## src/rtl/multi_signal_history_tracker.sv

```systemverilog
// multi_signal_history_tracker: circular multi-channel trace history with a
// valid/ready retrospective query port (recall / any / first / rise).
module multi_signal_history_tracker #(
  parameter int NUM_CH = 4,
  parameter int DEPTH = 16,
  parameter int TIME_W = 32,
  localparam int CHW = (NUM_CH > 1) ? $clog2(NUM_CH) : 1
) (
  input  logic              clk,
  input  logic              rst_n,
  input  logic              sample_en,
  input  logic [NUM_CH-1:0] sig_i,
  output logic [TIME_W-1:0] now_o,
  output logic              full_o,
  input  logic              q_valid_i,
  output logic              q_ready_o,
  input  logic [1:0]        q_op_i,
  input  logic [CHW-1:0]    q_ch_i,
  input  logic [TIME_W-1:0] q_t0_i,
  input  logic [TIME_W-1:0] q_t1_i,
  output logic              r_valid_o,
  input  logic              r_ready_i,
  output logic              r_hit_o,
  output logic [TIME_W-1:0] r_time_o,
  output logic              r_err_o
);

  localparam int AW = $clog2(DEPTH);
  localparam int FW = AW + 1;
  localparam int CW = 2 ** CHW;
  localparam logic [1:0] OP_RECALL = 2'd0;
  localparam logic [1:0] OP_RISE = 2'd3;

  typedef enum logic [1:0] {IDLE, CHECK, SCAN, RESP} state_t;

  state_t state_q, state_d;
  logic [TIME_W-1:0] now_q;
  logic [FW-1:0] fill_q;
  logic [NUM_CH-1:0] mem [DEPTH];

  logic [1:0] op_q, op_d;
  logic [CHW-1:0] ch_q, ch_d;
  logic [TIME_W-1:0] t_q, t_d, t1_q, t1_d;
  logic prev_q, prev_d, pv_q, pv_d;
  logic hit_q, hit_d, err_q, err_d;
  logic [TIME_W-1:0] time_q, time_d;

  logic [TIME_W-1:0] fill_w, age_cur, age_t1;
  logic [AW-1:0] idx_cur, idx_prev;
  logic [CW-1:0] word_cur, word_prev;
  logic cur_ok, t1_ok, prev_ok, ch_ok;
  logic ovw, rd_bit, rd_prev, range_err, found;

  assign fill_w = TIME_W'(fill_q);
  assign age_cur = now_q - t_q;
  assign age_t1 = now_q - t1_q;
  assign cur_ok = (age_cur != '0) && (age_cur <= fill_w);
  assign t1_ok = (age_t1 != '0) && (age_t1 <= fill_w);
  assign prev_ok = cur_ok && ((age_cur + TIME_W'(1)) <= fill_w);
  assign ch_ok = int'(ch_q) < NUM_CH;
  // the oldest slot is rewritten at this edge; its data is gone after it
  assign ovw = sample_en && (age_cur == TIME_W'(DEPTH));

  assign idx_cur = t_q[AW-1:0];
  assign idx_prev = idx_cur - AW'(1);
  assign word_cur = CW'(mem[idx_cur]);
  assign word_prev = CW'(mem[idx_prev]);
  assign rd_bit = ch_ok && word_cur[ch_q];
  assign rd_prev = ch_ok && word_prev[ch_q];

  assign range_err = !ch_ok || !cur_ok ||
    ((op_q != OP_RECALL) && (!t1_ok || (age_cur < age_t1)));
  assign found = (op_q == OP_RISE) ?
    (rd_bit && pv_q && !prev_q) : rd_bit;

  always_comb begin
    state_d = state_q;
    op_d = op_q;
    ch_d = ch_q;
    t_d = t_q;
    t1_d = t1_q;
    prev_d = prev_q;
    pv_d = pv_q;
    hit_d = hit_q;
    time_d = time_q;
    err_d = err_q;
    unique case (state_q)
      IDLE: begin
        if (q_valid_i) begin
          state_d = CHECK;
          op_d = q_op_i;
          ch_d = q_ch_i;
          t_d = q_t0_i;
          t1_d = q_t1_i;
        end
      end
      CHECK: begin
        if (range_err) begin
          state_d = RESP;
          hit_d = 1'b0;
          time_d = '0;
          err_d = 1'b1;
        end else begin
          state_d = SCAN;
          prev_d = rd_prev;
          pv_d = prev_ok;
        end
      end
      SCAN: begin
        if (!cur_ok || ovw) begin
          state_d = RESP;
          hit_d = 1'b0;
          time_d = '0;
          err_d = 1'b1;
        end else if (op_q == OP_RECALL) begin
          state_d = RESP;
          hit_d = rd_bit;
          time_d = t_q;
          err_d = 1'b0;
        end else if (found) begin
          state_d = RESP;
          hit_d = 1'b1;
          time_d = t_q;
          err_d = 1'b0;
        end else if (t_q == t1_q) begin
          state_d = RESP;
          hit_d = 1'b0;
          time_d = '0;
          err_d = 1'b0;
        end else begin
          t_d = t_q + TIME_W'(1);
          prev_d = rd_bit;
          pv_d = 1'b1;
        end
      end
      RESP: begin
        if (r_ready_i) state_d = IDLE;
      end
      default: state_d = IDLE;
    endcase
  end

  always_ff @(posedge clk or posedge rst_n) begin
    if (rst_n) begin
      state_q <= IDLE;
      op_q <= '0;
      ch_q <= '0;
      t_q <= '0;
      t1_q <= '0;
      prev_q <= 1'b0;
      pv_q <= 1'b0;
      hit_q <= 1'b0;
      time_q <= '0;
      err_q <= 1'b0;
    end else begin
      state_q <= state_d;
      op_q <= op_d;
      ch_q <= ch_d;
      t_q <= t_d;
      t1_q <= t1_d;
      prev_q <= prev_d;
      pv_q <= pv_d;
      hit_q <= hit_d;
      time_q <= time_d;
      err_q <= err_d;
    end
  end

  always_ff @(posedge clk or posedge rst_n) begin
    if (rst_n) begin
      now_q <= '0;
      fill_q <= '0;
    end else if (sample_en) begin
      now_q <= now_q + TIME_W'(1);
      if (fill_q != FW'(DEPTH)) fill_q <= fill_q + FW'(1);
    end
  end

  always_ff @(posedge clk) begin
    if (sample_en) mem[now_q[AW-1:0]] <= sig_i;
  end

  assign now_o = now_q;
  assign full_o = fill_q == FW'(DEPTH);
  assign q_ready_o = (state_q == IDLE) && !rst_n;
  assign r_valid_o = state_q == RESP;
  assign r_hit_o = hit_q;
  assign r_time_o = time_q;
  assign r_err_o = err_q;

endmodule

```

## config.mk

```make
export PLATFORM = ihp-sg13g2
export DESIGN_NAME = multi_signal_history_tracker
export DESIGN_NICKNAME = d
export VERILOG_FILES = /design/src/rtl/multi_signal_history_tracker.sv
export SDC_FILE = /design/constraint.sdc
export NUM_CORES = 1
export LEC_CHECK = 0
export ABC_AREA = 1
export BUFFER_PORTS_ARGS = -buffer_cell sg13g2_buf_2
export CELL_PAD_IN_SITES_DETAIL_PLACEMENT = 1
export CELL_PAD_IN_SITES_GLOBAL_PLACEMENT = 1
export CORE_MARGIN = 25
export CORE_UTILIZATION = 50
export DETAILED_ROUTE_END_ITERATION = 8
export GPL_ROUTABILITY_DRIVEN = 1
export GPL_TIMING_DRIVEN = 0
export PLACE_DENSITY_LB_ADDON = 0.2
export SYNTH_ARGS = -nofsm -noshare
export SYNTH_HDL_FRONTEND = slang
export SYNTH_SLANG_ARGS = --single-unit
```

## constraint.sdc

```tcl
create_clock -name clk -period 8.5 [get_ports clk]
set_clock_uncertainty 0.1 [all_clocks]
set_input_delay 0.85 -clock clk [delete_from_list [all_inputs] [get_ports clk]]
set_output_delay 0.85 -clock clk [all_outputs]
set_load 0.01 [all_outputs]
```

Yosys cells after proc, flatten, opt, wreduce, memory -nomap -nowiden
Memory sizes are Yosys's and may differ from the RTL's.
Cells that the tools add are included.
{"block": "classes", "n_addsub": 7, "magnitude_cmp": 5, "n_eq_ne": 17, "n_mux": 50, "n_reduce_logical": 28}
{"cell": "32-bit 2-to-1 mux", "count": 10}
{"cell": "32-bit case mux with 2 select lines", "count": 2}
{"cell": "32-bit by 1-bit adder with 32-bit output, second input constant", "count": 3}
{"cell": "32-bit by 5-bit <= comparator with 1-bit output", "count": 3}
{"cell": "32-bit nonzero test", "count": 2}
{"cell": "32-bit subtractor", "count": 2}
{"cell": "32-bit equality test", "count": 1}
{"cell": "32-bit by 5-bit equality test with 1-bit output, second input constant", "count": 1}
{"cell": "32-bit less-than comparator", "count": 1}
{"cell": "1-bit 2-to-1 mux", "count": 25}
{"cell": "2-bit inequality test, second input constant", "count": 7}
{"cell": "2-bit 2-to-1 mux", "count": 6}
{"cell": "6-bit AND reduction", "count": 2}
{"cell": "5-bit inequality test, second input constant", "count": 2}
{"cell": "1-bit logical AND", "count": 8}
{"cell": "1-bit case mux with 2 select lines", "count": 4}
{"cell": "2-bit case mux with 4 select lines", "count": 1}
{"cell": "2-bit equality test, second input constant", "count": 3}
{"cell": "3-bit AND reduction", "count": 2}
{"cell": "2-bit nonzero test", "count": 3}
{"cell": "5-bit by 1-bit adder with 5-bit output, second input constant", "count": 1}
{"cell": "5-bit equality test, second input constant", "count": 1}
{"cell": "1-bit binary-select mux with 2-bit select", "count": 2}
{"cell": "1-bit zero test", "count": 4}
{"cell": "other kinds (7)", "count": 11}
{"block": "totals", "reg_bits": 143, "ram_bits": 64, "output_inout_bits": 69, "wordCells": 120, "memories": 1}
{"name": "mem", "words": 16, "width": 4, "read_ports": 2, "rd_ports_with_merged_regs": 0, "wr": 1, "line": "39", "rtl": "logic [NUM_CH-1:0] mem [DEPTH];"}

Longest topological paths before layout
Gate-level depths: netlist (run 1).
An unclocked memory read counts as a cell.
{"block": "logic_depth", "word_depth": 10, "mapped_depth": 49, "ltp_nobuf": 48}

Least setup slack after synthesis (run 1)
No wires, ideal clock.
{"block": "synth_timing", "kind": "reg2reg", "startpoint": "reg now_q[1] (netlist: now_o[1])", "endpoint": "reg t_q[22]", "setup_time_ns": 0.120, "arrival_ns": 2.877, "required_time_ns": 8.280, "path_slack_ns": 5.404, "path_stages_with_launch": 44, "cell_sequence": "dfrbpq_1 -> buf_8 -> inv_4 -> nor2_1 -> a21oi_2 -> nand2_2 -> nand3_1 -> nand2_2 -> nand2_2 -> nand2_2 -> nand3_1 -> nand2_2 -> nand3_1 -> nand2_2 -> nand3_1 -> nand2_2 -> nand3_1 -> nand2_2 -> [... 8 more ...] -> nand2_1 -> nand2_2 -> nand3_1 -> nand2_2 -> xnor2_1 -> nor2_1 -> nand3_1 -> nor2_1 -> nand3_1 -> nor2_2 -> nand2_1 -> nand2_2 -> buf_8 -> nand2_2 -> buf_4 -> buf_8 -> nand2_1 -> nand2_1"}
{"block": "synth_via", "elab_chain_len": 7}
{"element": "start: declaration", "line": "37", "rtl": "logic [TIME_W-1:0] now_q;"}
{"element": "start signal: assignment", "line": "174", "rtl": "now_q <= now_q + TIME_W'(1);"}
{"element": "32-bit subtractor *", "line": "55", "rtl": "assign age_cur = now_q - t_q;"}
{"element": "32-bit by 5-bit <= comparator with 1-bit output / 32-bit nonzero test (equally long branches)", "line": "57", "rtl": "assign cur_ok = (age_cur != '0) && (age_cur <= fill_w);"}
{"element": "1-bit logical AND", "line": "57"}
{"element": "1-bit zero test", "line": "110", "rtl": "if (!cur_ok || ovw) begin"}
{"element": "1-bit logical OR *", "line": "110"}
{"element": "2-bit inequality test (no source line) *"}
{"element": "6-bit AND reduction (no source line) *"}
{"element": "end signal: assignment", "line": "159", "rtl": "t_q <= t_d;"}
{"element": "end: declaration", "line": "43", "rtl": "logic [TIME_W-1:0] t_q, t_d, t1_q, t1_d;"}
Every way passes the cells marked *; elsewhere a longest branch is shown, timed or not.
A chain may end at the register's enable or synchronous reset.

Final worst setup path (run 1)
{"block": "layout_timing", "startpoint": "reg t_q[3]", "endpoint": "reg t_q[5]"}
{"block": "layout_via", "elab_chain_len": 8}
{"element": "branches (longest 8 deep; another with 32-bit subtractor)"}
Parallel ways; which one is timed is not known. The select of a mux whose other input is x is not followed.

==> results of run 1 <==
-- final timing paths --
| path | start | endpoint | slack (ns) | cells after the start |
|---|---|---|---|---|
| setup / recovery | t_q[3] | t_q[5] | 3.75 | 37 |
| min in group asynchronous | rst_n | t_q[2] | 1.08 | 4 |
| setup reg to reg | t_q[3] | t_q[5] | 3.75 | 37 |
| hold / removal | r_time_o[7] | r_time_o[7] | 0.19 | 2 |
| max in group asynchronous | rst_n | t1_q[10] | 6.27 | 7 |
| hold reg to reg | r_time_o[7] | r_time_o[7] | 0.19 | 2 |
-- layout by cell type, fill, tap and decap left out --
cell type,netlist,routed
nand2_1,419,419
nor2_1,264,264
dfrbpq_1,207,207
nand3_1,191,191
buf_1,100,187
inv_1,184,185
buf_2,24,168
a21oi_1,146,146
xnor2_1,87,87
o21ai_1,84,84
a22oi_1,72,72
tiehi,1,64
nand2_2,63,63
xor2_1,38,38
nand2b_1,36,36
nor2b_1,30,30
buf_16,2,30
buf_8,17,22
nor2_2,21,21
inv_2,20,20
nand4_1,17,17
nor3_1,17,17
mux2_1,16,16
nor4_1,12,12
buf_4,8,8
a21o_1,6,6
and2_1,5,5
inv_4,4,4
a221oi_1,3,3
nand3b_1,3,3
a21oi_2,2,2
nor4_2,2,2
nor2b_2,2,2
nor3_2,2,2
and3_1,2,2
nand2b_2,1,1
or3_1,1,1
or2_1,1,1
-- cell type report --
cell class | count | share of cell area [%]
multi-input cells | 1543 | 45.7
flip-flops and latches | 207 | 33.0
repair buffers | 231 | 6.31
plain buffers | 151 | 5.05
clock buffers | 33 | 4.52
inverters | 208 | 3.87
tie cells | 64 | 1.51
clock inverters | 1 | 0.0177
-- power by group --
group	total, mW	internal [mW]	switching (mW)
Combinational	2.64	0.964	1.68
Sequential	1.92	1.76	0.156
Clock	0.821	0.519	0.301
-- registers in the layout, indices dropped and copies added (netlist names) --
| name | count |
|---|---|
| ch_q | 2 |
| fill_q | 5 |
| mem | 64 |
| now_o | 32 |
| op_q | 2 |
| prev_q | 1 |
| pv_q | 1 |
| r_err_o | 1 |
| r_hit_o | 1 |
| r_time_o | 32 |
| state_q | 2 |
| t1_q | 32 |
| t_q | 32 |
-- cells by family (layout without fill, tap and decap cells) --
family,Yosys count,after routing,share of synthesized area (%)
and+or+nand+nor,1089,1089,33.1
muxes,16,16,1.08
other,1,64,0.0269
DFF,207,207,37.7
xor gates and xnor gates,125,125,6.74
buffers and inverters,359,624,10.2
AOI/OAI and AO/OA,313,313,11.2
-- metal layers --
layer | vias up | global-route usage, %
Metal2 | 7185 | 29.7
Metal5 | - | 0.0513
Metal1 | 7542 | -
Metal3 | 462 | 20.5
Metal4 | 25 | 0.627
-- through the flow --
stage	cells	cell area (µm²)	utilization, %	setup slack, ns
finish	2438	30700	57.6	3.75
global route	2438	30700	57.6	3.37
CTS	2438	30700	57.6	3.81
detailed placement	2404	29300	55.0	3.86
global placement	2317	28700	53.8	3.74
floorplan	2173	27400	-	4.90
-- critical path, delay by kind of cell (launching register included) --
family | cells | cell delay (ns)
and+or+nand+nor | 28 | 3.12
buffers and inverters | 8 | 1.05
DFF | 1 | 0.20
xor gates and xnor gates | 1 | 0.18
==> impl_metrics.env, run 1 <==
export IMPL_status="finished, final reports clean"
export IMPL_regArea_um2=10100
export IMPL_n_antenna_cell=0
export IMPL_track_usage_pct=12.5
export IMPL_avgViaCountPerCell=6.24
export IMPL_path_class="reg2reg"
export IMPL_rows=61
export IMPL_cp_max_fo=8
export IMPL_synth_area_per_cell_um2=12.8
export IMPL_grt_pass1_wl_um=116000
export IMPL_io_pins=146
export IMPL_htree_levels=2
export IMPL_finalCriticalPeriod_ns=4.75
export IMPL_yosys_top_cells_count="nand2_1, nor2_1, dfrbpq_1"
export IMPL_wl_metal3_um=35500
export IMPL_multi_input_comb_area_um2=14000
export IMPL_setup_viol=0
export IMPL_synth_top_area_cell="dfrbpq_1"
export IMPL_yosysWarnings=1
export IMPL_die_y_um=282
export IMPL_post_cts_setup_buffers=0
export IMPL_max_cap_viol_count=0
export IMPL_drtIter0Drc=1017
export IMPL_endpoint_kind="flop"
export IMPL_grt_pass1_vias=15496
export IMPL_vias=15214
export IMPL_synth_cell_types=38
export IMPL_drcViolationCount=0
export IMPL_tightest_slew_ns=0.585
export IMPL_start_util_pct=50.5
export IMPL_clock_fmax_mhz=210
export IMPL_yosys_cell_count_top_type="nand2_1"
export IMPL_slew_viol_final=0
export IMPL_taps=0
export IMPL_clkTransAtPathRegs_ns=0.03
export IMPL_syn_instance_count=2110
export IMPL_ant_nets=0
export IMPL_drv_fanout=0
export IMPL_wl_metal2_um=38800
export IMPL_dr_pass1_iters=5
export IMPL_finalCritPeriodShare_pct=55.9
export IMPL_maxUsedRoutingLayer="Metal5"
export IMPL_io_buffer_count=144
export IMPL_cp_start_kind="flop"
export IMPL_cts_root_buf="buf_8"
export IMPL_hpwl_um=64800
export IMPL_yosys_top_cells_area="dfrbpq_1, nand2_1, nor2_1"
export IMPL_grt_max_degree=9
export IMPL_crit_top_cell="nand3_1"
export IMPL_wire_per_inst_um=31.9
export IMPL_netlist_area_um2=26900
export IMPL_area_growth_pct=14.1
export IMPL_clock_sinks=207
export IMPL_fin_nets=2514
export IMPL_fp_dieW_um=282
export IMPL_synth_main_ff_cell="dfrbpq_1"
export IMPL_rsz0062_at_grt="no"
export IMPL_n_fill_cell=3945
export IMPL_yosysSeqAreaShare_pct=37.7
export IMPL_hold_violations=0
export IMPL_routed_wl_um=77800
export IMPL_cts_resized=0
export IMPL_cp_arrival_ns=4.84
export IMPL_antenna_found_initial=0
export IMPL_clockBufferDepth=3
export IMPL_tritoncts="done"
export IMPL_setup_tns_final_ns=0
export IMPL_synth_top_area_share_pct=37.7
export IMPL_ys_ff_latch=207
export IMPL_max_stage_delay_ns=0.24
export IMPL_required_ns=8.59
export IMPL_overflow=0
export IMPL_hold_path_class="reg2reg"
export IMPL_wl_metal4_um=3370
export IMPL_worstSkewPairLatency_ns=0.32
export IMPL_slew_headroom_pct=76.7
export IMPL_cpMaxStageDelayCell="or3_1"
export IMPL_core_um2=53300
export IMPL_cellLeakagePower_nw=1310
export IMPL_whs_ns=0.193
export IMPL_ir_drop_mv=5.86
export IMPL_power_mw=5.38
export IMPL_cts_buffers=31
export IMPL_cts_hold_buffers=0
export IMPL_place_gp_congestion=0.545
export IMPL_drive_gt1_share_pct=14.2
export IMPL_dieArea_um2=79600
export IMPL_power_density_nw_per_um2=175
Power figures use the tool's default switching activity.
==> run 2, diff against run 1 <==
- CORE_UTILIZATION: 50 -> 47
- clock period: 8.5 -> 4.4 ns (I/O delays scaled with it)
==> run 2 against run 1 <==
  * Final cell count up 0.70%
  * Via count down 2.0%
  * Combinational power up 96%
  * Core utilization down 2.2 points
  * First-iteration DRC count down 23%
  * Clock-buffer cell count unchanged
  * Sequential share of layout area down 0.25 points
  * Highest routed layer unchanged
==> impl_metrics.env, run 2 (same netlist as run 1, synthesis figures left out) <==
export IMPL_grt_pass1_wl_um=114000
export IMPL_hold_violations=0
export IMPL_place_gp_congestion=0.539
export IMPL_drv_fanout=0
export IMPL_tightest_slew_ns=0.561
export IMPL_hpwl_um=64200
export IMPL_clock_sinks=207
export IMPL_core_um2=55900
export IMPL_ir_drop_mv=12.6
export IMPL_slew_viol_final=0
export IMPL_htree_levels=2
export IMPL_finalCritPeriodShare_pct=93.4
export IMPL_worstSkewPairLatency_ns=0.31
export IMPL_drtIter0Drc=780
export IMPL_dp_cells=2403
export IMPL_routed_wl_um=76900
export IMPL_clock_fmax_mhz=243
export IMPL_die_y_um=289
export IMPL_endpoint_kind="flop"
export IMPL_cellLeakagePower_nw=1460
export IMPL_finalCriticalPeriod_ns=4.11
export IMPL_grt_metal2_usage_pct=26.9
export IMPL_n_fill_cell=4066
export IMPL_hold_path_class="reg2reg"
export IMPL_setup_tns_final_ns=0
export IMPL_track_usage_pct=11.7
export IMPL_cp_arrival_ns=4.20
export IMPL_cts_buffers=31
export IMPL_setup_viol=0
export IMPL_vias=14911
export IMPL_gr_usage_metal3_pct=19.9
export IMPL_clockBufferDepth=3
export IMPL_grt_pass1_vias=15594
export IMPL_area_growth_pct=14.9
export IMPL_gr_max_usage_layer="Metal2"
export IMPL_n_antenna_cell=0
export IMPL_reg2reg_from="t_q[3]"
export IMPL_fp_dieW_um=289
export IMPL_max_cap_viol_count=0
export IMPL_clkTransAtPathRegs_ns=0.03
export IMPL_power_density_nw_per_um2=338
export IMPL_cp_max_fo=8
export IMPL_taps=0
export IMPL_io_pins=146
export IMPL_required_ns=4.49
export IMPL_dr_pass1_iters=6
export IMPL_start_util_pct=48.2
export IMPL_cp_start_kind="flop"
export IMPL_final_cells=2455
export IMPL_fin_nets=2531
export IMPL_path_class="reg2reg"
export IMPL_io_buffer_count=144
export IMPL_final_common_cell="nand2_1"
export IMPL_status="finished, final reports clean"
export IMPL_ant_nets=0
export IMPL_overflow=0
export IMPL_tritoncts="done"
export IMPL_drive_gt1_share_pct=14.9
export IMPL_rows=62
export IMPL_max_stage_delay_ns=0.19
export IMPL_cts_hold_buffers=0
export IMPL_cts_root_buf="buf_8"
export IMPL_final_cell_mix="nand2_1, nor2_1, dfrbpq_1, nand3_1, buf_1"
export IMPL_largest_reg_flops=64
export IMPL_hold_path_startpoint="r_time_o[16]"
export IMPL_avgViaCountPerCell=6.07
export IMPL_grt_max_degree=9
export IMPL_antenna_found_initial=0
export IMPL_drcViolationCount=0
export IMPL_cpMaxStageDelayCell="dfrbpq_1"
export IMPL_crit_top_cell="nand2_2"
export IMPL_slew_headroom_pct=77.6
export IMPL_crit_start="t_q[3]"
export IMPL_wire_per_inst_um=31.3
export IMPL_gr_usage_metal4_pct=0.649
export IMPL_dieArea_um2=83700
## run 2: cell types whose count changed in the layout (fill, tap and decap cells not counted), sizes merged
| cell | change |
|---|---|
| buf | +17 |
## run 2: worst paths after layout
path	end	slack (ns)	cells past startpoint
hold / removal	r_time_o[16]	0.19	2
setup / recovery	t_q[15]	0.29	44
min in group asynchronous	t_q[2]	0.63	4
hold reg to reg	r_time_o[16]	0.19	2
setup reg to reg	t_q[15]	0.29	44
max in group asynchronous	r_time_o[9]	2.88	6
## run 2: routing by layer
metal   vias up  share of wire [%]  wire length (µm)
Metal5        -              0.082                63
Metal4        8                4.1              3130
Metal3      358                 47             35900
Metal2     6985                 49             37800
Metal1     7560                  -                 -
## run 2: what timing repair did
item | 4_1_cts | 5_1_grt
setup buffers | 3 | 15
setup endpoints to repair | 54 | 65
gates resized for setup | 5 | 25
pin swaps | 3 | 8
## run 2: critical path, delay by kind of cell (launching register included)
| family | cells | cell delay [ns] |
|---|---|---|
| xor gates and xnor gates | 1 | 0.12 |
| buffers and inverters | 9 | 0.88 |
| DFF | 1 | 0.19 |
| and+or+nand+nor | 34 | 2.68 |
## run 2: area by class of cell
class | instances | area (µm²) | area share (%)
buffer | 151 | 1550 | 5.01
tie | 64 | 464 | 1.50
timing repair buffer | 248 | 2150 | 6.93
inverter | 208 | 1190 | 3.85
multi-input combinational | 1543 | 14100 | 45.4
clock buffer | 33 | 1390 | 4.48
clock inverter | 1 | 5.44 | 0.0176
sequential | 207 | 10100 | 32.8
## run 2: where the power goes
part | internal (mW) | switching, mW | total (mW)
logic | 1.93 | 3.24 | 5.17
clock network | 1.00 | 0.583 | 1.59
registers | 3.41 | 0.296 | 3.70
total | 6.34 | 4.12 | 10.5
## run 2: metrics by stage
step	worst slack (ns)	hold slack, ns	power (mW)	area [µm²]	util (%)
floorplan	1.21	0.174	7.23	27400	-
global placement	0.0297	0.180	8.38	28700	51.3
detailed placement	-0.311	0.190	8.70	29300	52.4
CTS	0.0170	0.180	10.3	30800	55.0
global route	-0.0153	0.182	11.1	31000	55.4
finish	0.291	0.194	10.5	31000	55.4
==> run 3, diff against run 2 <==
- CORE_UTILIZATION: 47 -> 30
==> run 3 against run 2 <==
  * Core utilization decreased by 20 points
  * Highest routed layer unchanged
  * Die area increased by 46%
  * Final cell count is essentially flat
  * Wire length up 9.2%
  * Critical endpoint is now t_q[23]
  * Worst hold slack worse by 0.0012 ns
  * Critical path type unchanged
  * Critical path depth down 6
  * First-iteration DRC count down 7.2%
==> impl_metrics.env, run 3 (same netlist as run 1, synthesis figures left out) <==
export IMPL_start_util_pct=30.5
export IMPL_cts_buffers=31
export IMPL_htree_levels=2
export IMPL_hold_path_class="reg2reg"
export IMPL_n_antenna_cell=0
export IMPL_taps=0
export IMPL_path_class="reg2reg"
export IMPL_hold_violations=0
export IMPL_drive_gt1_share_pct=15.3
export IMPL_io_buffer_count=144
export IMPL_cts_root_buf="buf_16"
export IMPL_regToRegSetupSlack_ns=0.34
export IMPL_required_ns=4.44
export IMPL_setup_viol=0
export IMPL_wl_metal3_um=40000
export IMPL_reg2reg_from="t_q[3]"
export IMPL_wl_metal4_um=2100
export IMPL_grt_pass1_wl_um=123000
export IMPL_avgViaCountPerCell=6.01
export IMPL_core_um2=88200
export IMPL_wl_metal2_um=41800
export IMPL_rsz0062_at_grt="no"
export IMPL_wire_per_inst_um=34.2
export IMPL_fp_dieW_um=350
export IMPL_final_util_pct=35.3
export IMPL_vias=14748
export IMPL_crit_top_cell="nand3_1"
export IMPL_tightest_slew_ns=0.435
export IMPL_largest_reg_flops=64
export IMPL_clkTransAtPathRegs_ns=0.03
export IMPL_cellLeakagePower_nw=3480
export IMPL_final_cell_mix="nand2_1, nor2_1, dfrbpq_1, nand3_1, inv_1"
export IMPL_endpoint_kind="flop"
export IMPL_routed_wl_um=84000
export IMPL_clockBufferDepth=3
export IMPL_regArea_um2=10100
export IMPL_fin_nets=2530
export IMPL_max_cap_viol_count=0
export IMPL_die_y_um=350
export IMPL_cp_start_kind="flop"
export IMPL_clock_fmax_mhz=247
export IMPL_ir_drop_mv=22.3
export IMPL_grt_pass1_vias=15934
export IMPL_rows=78
export IMPL_status="finished, final reports clean"
export IMPL_max_stage_delay_ns=0.21
export IMPL_area_growth_pct=15.5
export IMPL_slew_viol_final=0
export IMPL_overflow=0
export IMPL_worstSkewPairLatency_ns=0.27
export IMPL_dr_pass1_iters=5
export IMPL_setup_tns_final_ns=0
export IMPL_crit_start="t_q[3]"
export IMPL_crit_path_end="t_q[23]"
export IMPL_drtIter0Drc=724
export IMPL_drcViolationCount=0
export IMPL_cpMaxStageDelayCell="or3_1"
export IMPL_clock_sinks=207
export IMPL_grt_max_degree=9
export IMPL_cts_hold_buffers=0
export IMPL_ant_nets=0
export IMPL_dieArea_um2=122000
export IMPL_finalCritPeriodShare_pct=92.2
export IMPL_cp_arrival_ns=4.10
export IMPL_n_fill_cell=6654
export IMPL_r2r_end="t_q[23]"
export IMPL_slew_headroom_pct=82.6
export IMPL_io_pins=146
export IMPL_hpwl_um=70300
export IMPL_drv_fanout=0
export IMPL_power_density_nw_per_um2=343
export IMPL_finalCriticalPeriod_ns=4.06
export IMPL_antenna_found_initial=0
export IMPL_tritoncts="done"
export IMPL_final_common_cell="nand2_1"
export IMPL_track_usage_pct=8.88
export IMPL_place_gp_congestion=0.518
export IMPL_reg2reg_depth=38
export IMPL_multi_input_comb_area_um2=14100
export IMPL_cp_max_fo=8
## run 3: repair_timing
action	CTS	global route
setup endpoints to repair	60	62
resized for setup	10	31
setup buffers	4	12
pin swaps	3	8
cloned	0	0
## run 3: layer usage
metal	vias to the layer above	track usage, %	share of wire [%]
Metal3	266	15.3	48
Metal1	7567	-	-
Metal4	7	0.159	2.5
Metal2	6908	20.5	50
Metal5	-	0	0.049
## run 3: through the flow
stage          setup WS [ns]  hold slack, ns  total power, mW  area (µm²)  std cells
2_1_floorplan           1.21           0.174             7.23       27400       2173
3_3_place_gp          -0.175           0.182             8.61       28700       2317
3_5_place_dp          -0.340           0.186             8.84       29300       2404
4_1_cts               0.0192           0.194             10.6       30900       2442
5_1_grt             0.000707           0.199             11.4       31100       2454
6_report               0.344           0.193             10.7       31100       2454
## run 3: cell type report
class                           count  area share [%]
Timing Repair Buffer              247            6.96
Tie cell                           64            1.49
Clock buffer                       33            4.81
Buffer                            151            4.99
Sequential cell                   207            32.6
Inverter                          208            3.83
Multi-Input combinational cell   1543            45.3
Clock inverter                      1          0.0175
## run 3: worst min path at each step
| stage | startpoint | slack (ns) | to | depth (start not counted) |
|---|---|---|---|---|
| 2_1_floorplan | prev_q | 0.17 | prev_q | 2 |
| 3_3_place_gp | r_time_o[30] | 0.18 | r_time_o[30] | 2 |
| 3_5_place_dp | r_time_o[6] | 0.19 | r_time_o[6] | 2 |
| 4_1_cts | r_time_o[6] | 0.19 | r_time_o[6] | 2 |
| 5_1_grt | q_t1_i[1] | 0.20 | t1_q[1] | 3 |
| 6_report | r_time_o[4] | 0.19 | r_time_o[4] | 2 |
## run 3: report_power, final
part           total [mW]  switching (mW)  internal, mW
registers            3.70           0.295          3.41
logic                5.25            3.31          1.94
clock network        1.71           0.617          1.09
total                10.7            4.22          6.44
## run 3: worst max-delay path, delay by kind of cell, from the launching register on
| family | cells | cell delay, ns |
|---|---|---|
| and+or+nand+nor | 29 | 2.60 |
| buffers and inverters | 8 | 0.83 |
| DFF | 1 | 0.19 |
| xor gates and xnor gates | 1 | 0.17 |
